==> src/rtl/carryless_divider.sv <==
// Sequential GF(2) polynomial divider: one dividend bit per cycle, MSB first.
// Optional macro CARRYLESS_DIVIDER_ZERO_SKIP_EN: a zero divisor completes straight after accept.
`timescale 1ns/1ps
module carryless_divider #(
  parameter int DATA_WIDTH = 32
) (
  input  logic                  clk_i,
  input  logic                  rst_i,
  input  logic                  data_valid_i,
  input  logic [DATA_WIDTH-1:0] dividend_i,
  input  logic [DATA_WIDTH-1:0] divisor_i,
  output logic [DATA_WIDTH-1:0] quotient_o,
  output logic [DATA_WIDTH-1:0] remainder_o,
  output logic                  data_valid_o,
  output logic                  idle_o,
  output logic                  divide_by_zero_o
);

  localparam int DEG_W = $clog2(DATA_WIDTH);
  localparam int CNT_W = $clog2(DATA_WIDTH + 1);
  localparam logic [CNT_W-1:0] LAST_ITER = CNT_W'(DATA_WIDTH - 1);

  typedef enum logic [1:0] {
    S_IDLE   = 2'd0,
    S_DIVIDE = 2'd1,
    S_DONE   = 2'd2
  } state_t;

  state_t                  state_q, state_d;
  logic [CNT_W-1:0]        cnt_q;
  logic [DATA_WIDTH-1:0]   dvd_q, dvs_q, rem_q, quo_q;
  logic [DATA_WIDTH-1:0]   quotient_q, remainder_q;
  logic [DEG_W-1:0]        deg_q;
  logic                    zero_q;
  logic                    accept, zero_in, last_iter, hit;
  logic [DATA_WIDTH-1:0]   rem_nxt, quo_nxt;

  function automatic logic [DEG_W-1:0] lead_one(input logic [DATA_WIDTH-1:0] v);
    lead_one = '0;
    for (int i = 0; i < DATA_WIDTH; i++) begin
      if (v[i]) lead_one = DEG_W'(i);
    end
  endfunction

  // The partial remainder always stays below the divisor degree, so shifting
  // in one bit can never reach past bit DATA_WIDTH-1.
  function automatic logic [DATA_WIDTH:0] clmod_step(
    input logic [DATA_WIDTH-1:0] rem,
    input logic                  din,
    input logic [DATA_WIDTH-1:0] dvs,
    input logic [DEG_W-1:0]      deg,
    input logic                  zero
  );
    logic [DATA_WIDTH-1:0] shifted;
    logic                  h;
    shifted = (rem << 1) | DATA_WIDTH'(din);
    h       = !zero && shifted[deg];
    return {h, h ? (shifted ^ dvs) : shifted};
  endfunction

  assign accept    = (state_q == S_IDLE) && data_valid_i;
  assign zero_in   = (divisor_i == '0);
  assign last_iter = (cnt_q == LAST_ITER);
  assign {hit, rem_nxt} = clmod_step(rem_q, dvd_q[DATA_WIDTH-1], dvs_q, deg_q, zero_q);
  assign quo_nxt   = (quo_q << 1) | DATA_WIDTH'(hit);

  always_ff @(posedge clk_i) begin
    if (rst_i) state_q <= S_IDLE;
    else       state_q <= state_d;
  end

  always_comb begin
    state_d = state_q;
    case (state_q)
      S_IDLE: begin
        if (data_valid_i) begin
`ifdef CARRYLESS_DIVIDER_ZERO_SKIP_EN
          state_d = zero_in ? S_DONE : S_DIVIDE;
`else
          state_d = S_DIVIDE;
`endif
        end
      end
      S_DIVIDE: if (last_iter) state_d = S_DONE;
      S_DONE:   state_d = S_IDLE;
      default:  state_d = S_IDLE;
    endcase
  end

  always_comb begin
    idle_o           = (state_q == S_IDLE);
    data_valid_o     = (state_q == S_DONE);
    divide_by_zero_o = (state_q == S_DONE) && zero_q;
  end

  assign quotient_o  = quotient_q;
  assign remainder_o = remainder_q;

  // Iteration counter and result registers; results only change on entry to DONE.
  always_ff @(posedge clk_i) begin
    if (rst_i) begin
      cnt_q       <= '0;
      quotient_q  <= '0;
      remainder_q <= '0;
    end else begin
      if (accept) cnt_q <= '0;
      else if (state_q == S_DIVIDE) cnt_q <= last_iter ? '0 : cnt_q + 1'b1;
      if (state_q == S_DIVIDE && last_iter) begin
        quotient_q  <= zero_q ? '1 : quo_nxt;
        remainder_q <= rem_nxt;
      end
`ifdef CARRYLESS_DIVIDER_ZERO_SKIP_EN
      if (accept && zero_in) begin
        quotient_q  <= '1;
        remainder_q <= dividend_i;
      end
`endif
    end
  end

  // Working datapath; with no XOR on a zero divisor the remainder collects the dividend.
  always_ff @(posedge clk_i) begin
    if (accept) begin
      dvd_q  <= dividend_i;
      dvs_q  <= divisor_i;
      deg_q  <= lead_one(divisor_i);
      zero_q <= zero_in;
      rem_q  <= '0;
      quo_q  <= '0;
    end else if (state_q == S_DIVIDE) begin
      dvd_q <= dvd_q << 1;
      rem_q <= rem_nxt;
      quo_q <= quo_nxt;
    end
  end

endmodule

==> config.mk <==
export PLATFORM = ihp-sg13g2
export DESIGN_NAME = carryless_divider
export DESIGN_NICKNAME = d
export VERILOG_FILES = /design/src/rtl/carryless_divider.sv
export SDC_FILE = /design/constraint.sdc
export NUM_CORES = 1
export LEC_CHECK = 0
export ABC_AREA = 1
export BUFFER_PORTS_ARGS = -buffer_cell sg13g2_buf_2
export CAP_MARGIN = 5
export CORE_MARGIN = 20
export CORE_UTILIZATION = 45
export DETAILED_ROUTE_END_ITERATION = 6
export HOLD_SLACK_MARGIN = 0.02
export PLACE_DENSITY = 0.78
export SLEW_MARGIN = 20
export SYNTH_ARGS = -nofsm -noshare
export SYNTH_HDL_FRONTEND = slang
export SYNTH_SLANG_ARGS = --single-unit
==> constraint.sdc <==
create_clock -name clk_i -period 2 [get_ports clk_i]
set_input_delay 0.2 -clock clk_i [delete_from_list [all_inputs] [get_ports clk_i]]
set_output_delay 0.2 -clock clk_i [all_outputs]
set_load 0.05 [all_outputs]
==> results of run 1 <==
[power breakdown]
part	internal, uW	total [uW]	switching [uW]
Clock	2210	3370	1160
Sequential	5990	6180	189
Combinational	377	984	607
Total	8570	10500	1960
[worst min-delay path by stage]
stage | startpoint | endpoint | slack [ns] | depth (start not counted)
6_report | rst_i | remainder_o[30] | 0.05 | 2
5_1_grt | rst_i | remainder_o[30] | 0.03 | 2
4_1_cts | rst_i | state_q[1] | 0.03 | 2
3_5_place_dp | cnt_q[5] | cnt_q[5] | 0.28 | 2
3_3_place_gp | quo_q[30] | quotient_o[31] | 0.28 | 2
2_1_floorplan | rst_i | remainder_o[30] | 0.25 | 1
[worst max-delay path, stage by stage, from the launching register on]
cell	delay, ns
dfrbpq_1	0.27
inv_2	0.12
buf_1	0.12
a21oi_1	0.09
o21ai_1	0.06
nand3_1	0.05
nand3_1	0.07
nand3_1	0.06
o21ai_1	0.12
nor2_2	0.20
buf_8	0.14
buf_4	0.11
nand2_2	0.05
xnor2_1	0.13
o21ai_1	0.11
[synthesized netlist by cell type, drive strengths merged, types with 14 or more instances]
| cell type | number | area, um^2 |
|---|---|---|
| a21oi | 86 | 786 |
| nand3 | 19 | 172 |
| nor2 | 22 | 167 |
| a22oi | 33 | 358 |
| buf | 60 | 604 |
| o21ai | 209 | 1900 |
| xnor2 | 18 | 261 |
| xor2 | 14 | 203 |
| nand2 | 170 | 1430 |
| dfrbpq | 204 | 9990 |
| inv | 129 | 724 |
| nor3 | 14 | 127 |
[state kept, by name, summed over array words and instances (netlist names)]
signal and cells:
state_q 2, quotient_o 32, rem_q 31, zero_q 1, remainder_o 32, quo_q 31
dvs_q 32, deg_q 5, cnt_q 6, dvd_q 32
[repair_timing]
action,CTS,global route
endpoints found under the hold margin,0,0
gates resized for setup,0,2
hold buffers,0,0
endpoints found under the setup margin,0,48
[area by class of cell]
class	count	area, um^2
Sequential cell	204	10000
Fill cell	1947	15500
Clock inverter	1	10.9
Multi-Input combinational cell	598	5550
Clock buffer	33	1390
Timing Repair Buffer	224	1950
Inverter	129	724
Tie cell	204	1480
[logic make-up after synthesis]
logic type	after synthesis	synth area share [%]
other	1	0.0430
XOR/XNOR	32	2.75
AO/OA/AOI/OAI	329	18.1
buffers and inverters	189	7.87
multiplexers	2	0.215
flip-flops	204	59.2
AND/OR/NAND/NOR	235	11.8
[stage by stage]
| step | hold slack, ns | worst slack (ns) | cells | total power (uW) | utilization (%) |
|---|---|---|---|---|---|
| 2_1_floorplan | 0.253 | 0.566 | 1195 | 6880 | - |
| 3_3_place_gp | 0.276 | 0.205 | 1359 | 7150 | 53.9 |
| 4_1_cts | 0.0338 | 0.0653 | 1393 | 10600 | 57.7 |
| 6_report | 0.0503 | 0.165 | 1393 | 10500 | 57.7 |
| 5_1_grt | 0.0326 | 0.0298 | 1393 | 10900 | 57.7 |
| 3_5_place_dp | 0.280 | 0.106 | 1359 | 7190 | 53.9 |
[routing by layer]
metal	vias to the layer above	global-route usage, %	share of wire, %
Metal3	83	13.4	47
Metal4	2	0.0881	1.3
Metal2	3304	18.4	51
Metal5	-	0	0.0030
Metal1	4036	-	-
==> reports/summary.txt, run 1 <==
critical path class - flop to flop
Clock transition at path regs - 0.03 ns
Post-Synthesis Cells - 992
global-route wire length before repair - 50400 um
I/O pin total - 134
GRT Util Overall - 7.86%
DRT Pass-1 Iters - 4
flops & latches, synth - 204
R2R Setup Slk - 0.17 ns
worst hold path class - input pin to flop
startpoint type of the worst setup path - flop
number of library cell types mapped by synthesis - 29
worst slew margin relative to its limit - 86.8%
Achievable Freq - 545 MHz
clock latency on the worst-skew pair - 0.30 ns
RSZ-0062 raised after global routing - false
Final Wtd Congestion - 0.533
diodes inserted - 0
Metal4 WL - 432 um
Seq/Total Area, Yosys - 59.2%
routed vias/inst - 5.33
Final Max Slew Viols - 0
via count - 7425
top_reg_cell synth - dfrbpq_1
pin count of the biggest net entering global routing - 9
critical path capture point type - flop
skew final - 0.0117 ns
Post-Route WL - 32800 um
share of post-route cells with drive strength above 1 - 17.2%
crit path to - rem_q[2]
Warnings, synthesis - 1
Cell Area, Synth - 0.0169 mm^2
most frequent cells in the layout - o21ai_1, tiehi, dfrbpq_1
min Tclk post-route - 1.83 ns
leakage power - 1.09 uW
RR Startpoint - deg_q[1]
Die ar. - 0.0546 mm^2
final setup TNS - 0 ns
commonest non-fill, non-tap cell in the layout - o21ai_1
DR DRC count - 0
FF-to-FF End - rem_q[2]
number of port buffers - 133
Setup Viol. Count Final - 0
Layout area overhead - 25.0%
worst slew pin tran - 0.331 ns
number of CTS-inserted buffers - 31
status - completed
Cell Area, Placed - 0.0197 mm^2
length of routed wiring on Metal2 - 16800 um
number of global-route vias before repair - 7790
Crit Path Max Fanout - 8
Tapcell Cnt - 0
fin crit share - 91.7%
clk root buf - buf_8
Req. time, crit path - 2.17 ns
Max VDD drop - 9.46 mV
hold violation count in the final report - 0
Post-CTS Setup Bufs - 0
H-tree depth - 2
antenna violation net count after detailed routing - 0
max-fanout violation count - 0
Chip Width - 234 um
initial antenna violation count - 0
Core ar. - 0.0366 mm^2
fin area - 0.0211 mm^2
PwrDens - 499 mW/mm^2
die height - 234 um
Clock Tree Buf Depth - 3
WL/cell - 23.6 um
CTS tree - done
worst reg2reg path depth - 14
mean post-synth cell area - 17.0 um^2
Total Nets Final - 1459
DR iter-0 viols - 409
crit path launch - deg_q[1]
total grt overflow - 0
CTS Sinks - 204
crit path DAT - 2.01 ns
initial core utilization - 46.2%
Rows - 50
Post-DP HPWL - 26000 um
WL Metal3 - 15600 um
maxcap violations - 0
No activity file was read; power rests on OpenSTA's default activity.
==> run 2: changes to the inputs <==
--- a/config.mk
+++ b/config.mk
@@ -5,14 +5,12 @@
 export SDC_FILE = /design/constraint.sdc
 export NUM_CORES = 1
 export LEC_CHECK = 0
-export ABC_AREA = 1
 export BUFFER_PORTS_ARGS = -buffer_cell sg13g2_buf_2
 export CAP_MARGIN = 5
-export CORE_MARGIN = 20
 export CORE_UTILIZATION = 45
 export DETAILED_ROUTE_END_ITERATION = 6
 export HOLD_SLACK_MARGIN = 0.02
-export PLACE_DENSITY = 0.78
+export PLACE_DENSITY = 0.73
 export SLEW_MARGIN = 20
 export SYNTH_ARGS = -nofsm -noshare
 export SYNTH_HDL_FRONTEND = slang
==> reports/summary.txt, run 2 <==
sw power - 1620 uW (-18%)
Total Nets Final - 1376 (-5.7%)
Comb power frac - 5.9% (-3.4 points)
CTS tree - done
fin crit share - 90.7% (-1.1 points)
Max VDD drop - 6.10 mV (-36%)
hold violation count in the final report - 0 (unchanged)
Rows - 51 (+2.0%)
PwrDens - 471 mW/mm^2 (-5.7%)
Die ar. - 0.0526 mm^2 (-3.7%)
Clock Tree Buf Depth - 3 (unchanged)
DR iter-0 viols - 330 (-19%)
maxcap violations - 0 (unchanged)
die height - 229 um (-1.9%)
diodes inserted - 0 (unchanged)
critical path class - flop to flop
initial antenna violation count - 0 (unchanged)
top_reg_cell synth - dfrbpq_1
clock network fraction of design power - 33.9% (+1.9 points)
Chip Width - 229 um (-1.9%)
number of port buffers - 133 (unchanged)
H-tree depth - 2 (unchanged)
CTS Sinks - 204 (unchanged)
Cell Area, Synth - 0.0170 mm^2 (+0.64%)
Final Wtd Congestion - 0.526 (-1.3%)
top post-synthesis cells by count - dfrbpq_1, o21ai_1, nand2_1
max-fanout violation count - 0 (unchanged)
DR DRC count - 0 (unchanged)
via count - 7225 (-2.7%)
clk root buf - buf_8
pin count of the biggest net entering global routing - 9 (unchanged)
flops & latches, synth - 204 (unchanged)
Seq/Total Area, Yosys - 58.8% (-0.38 points)
most frequent cells in the layout - dfrbpq_1, tiehi, buf_2
Tapcell Cnt - 0 (unchanged)
synth top area cells - dfrbpq_1, o21ai_1, nor3_1, nand2_1, nand3_1
top-area cell type share of the netlist area - 58.8% (-0.38 points)
Req. time, crit path - 2.17 ns (about the same)
WL/cell - 24.3 um (+3.3%)
Achievable Freq - 552 MHz (+1.2%)
antenna violation net count after detailed routing - 0 (unchanged)
Final Max Slew Viols - 0 (unchanged)
number of global-route vias before repair - 7599 (-2.5%)
leakage power - 1.13 uW (+3.5%)
Clock transition at path regs - 0.03 ns (about the same)
min Tclk post-route - 1.81 ns (-0.0219 ns)
Pwr Total - 9930 uW (-5.8%)
switch share - 16.3% (-2.3 points)
initial core utilization - 45.5% (-0.73 points)
clock latency on the worst-skew pair - 0.30 ns (about the same)
critical path capture point type - flop
Core ar. - 0.0374 mm^2 (+2.3%)
Post-Synthesis Cells - 913 (-8.0%)
startpoint type of the worst setup path - flop
number of CTS-inserted buffers - 31 (unchanged)
Warnings, synthesis - 1 (unchanged)
Crit Path Max Fanout - 7 (-1)
post-CTS sizing - 0 (unchanged)
global-route wire length before repair - 50200 um (-0.36%)
Post-CTS Setup Bufs - 0 (unchanged)
I/O pin total - 134 (unchanged)
crit path DAT - 1.98 ns (-0.03 ns)
mean post-synth cell area - 18.6 um^2 (+9.4%)
skew final - 0.00821 ns (-0.00345 ns)
Pint - 8310 uW (-3.1%)
total grt overflow - 0 (unchanged)
Cell Area, Placed - 0.0197 mm^2 (about the same)
Seq pwr share - 60.1% (+1.5 points)
final setup TNS - 0 ns (unchanged)
DRT Pass-1 Iters - 4 (unchanged)
Setup Viol. Count Final - 0 (unchanged)
fin area - 0.0211 mm^2 (about the same)
worst slew margin relative to its limit - 85.1% (-1.8 points)
share of post-route cells with drive strength above 1 - 15.7% (-1.5 points)
cts hold-fix bufs - 0 (unchanged)
worst hold path class - input pin to flop
Post-DP HPWL - 25200 um (-2.9%)
number of fill cells - 2068 (+6.2%)
count leader, synth - dfrbpq_1
number of library cell types mapped by synthesis - 29 (unchanged)
worst slew pin tran - 0.375 ns (+0.0439 ns)
Layout area overhead - 24.2%
routed vias/inst - 5.52 (+3.5%)
GRT Util Overall - 8.03% (+0.17 points)
Post-Route WL - 31900 um (-2.9%)
leading area contributor after synthesis - dfrbpq_1
RSZ-0062 raised after global routing - false
status - completed
==> run 2: changes by cell type after synthesis, sizes merged, moves of 27 or more <==
cell   change
o21ai     -92
nor3      +63
nand3     +46
a21oi     -45
mux2      +27
nand2     -58
inv       -85
==> run 2: layer usage <==
layer | wire (um) | vias to the layer above | GRT usage (%)
Metal4 | 492 | 4 | 0.0996
Metal3 | 14400 | 81 | 13.1
Metal5 | 9 | - | 0
Metal1 | - | 3911 | -
Metal2 | 17000 | 3229 | 19.5
==> run 2: stage by stage <==
| step | utilization [%] | setup WS (ns) | cells | hold slack [ns] |
|---|---|---|---|---|
| after global routing | 56.4 | 0.0280 | 1310 | 0.0744 |
| after global placement | 52.7 | 0.297 | 1276 | 0.275 |
| after CTS | 56.4 | 0.182 | 1310 | 0.0786 |
| final | 56.4 | 0.187 | 1310 | 0.0981 |
| after floorplan | - | 0.596 | 1116 | 0.263 |
| after detailed placement | 52.7 | 0.215 | 1276 | 0.275 |
==> run 2: final timing paths <==
| path | from | slack, ns | to | cells after the start |
|---|---|---|---|---|
| max | deg_q[2] | 0.19 | rem_q[14] | 10 |
| min | rst_i | 0.1 | quotient_o[29] | 2 |
| max reg2reg | deg_q[2] | 0.19 | rem_q[14] | 10 |
| min reg2reg | cnt_q[5] | 0.28 | cnt_q[5] | 1 |
==> run 2: power by group through the flow <==
stage               Clock [uW]  Sequential (uW)  Combinational, uW
floorplan                    0             5960                457
global placement             0             6010                567
detailed placement           0             6020                579
CTS                       3430             5970                583
global route              3560             5990                659
finish                    3370             5970                589
==> run 2: kinds of logic after synthesis <==
| family | count (synthesis) | synth area share, % |
|---|---|---|
| flip-flops | 204 | 58.8 |
| XOR/XNOR | 37 | 3.16 |
| buffers and inverters | 113 | 5.62 |
| other | 1 | 0.0427 |
| AND/OR/NAND/NOR | 326 | 16.5 |
| multiplexers | 38 | 5.12 |
| AO/OA/AOI/OAI | 194 | 10.8 |
==> run 2: final cells by class <==
class / instances / area [um^2] / area share, %
Sequential cell: 204 / 9990 / 47.4
Multi-Input combinational cell: 595 / 6040 / 28.6
Timing Repair Buffer: 229 / 1950 / 9.24
Tie cell: 204 / 1480 / 7.02
Clock buffer: 33 / 1390 / 6.58
Inverter: 44 / 240 / 1.14
Clock inverter: 1 / 10.9 / 0.0516
==> run 2: critical path, cell delays in order (launching register included) <==
cell and delay (ns):
dfrbpq_1 0.23, buf_1 0.23, mux4_1 0.15, mux2_1 0.11
mux4_1 0.18, nor2b_2 0.19, buf_8 0.13, buf_1 0.17
nand2_2 0.08, xor2_1 0.12, o21ai_1 0.09
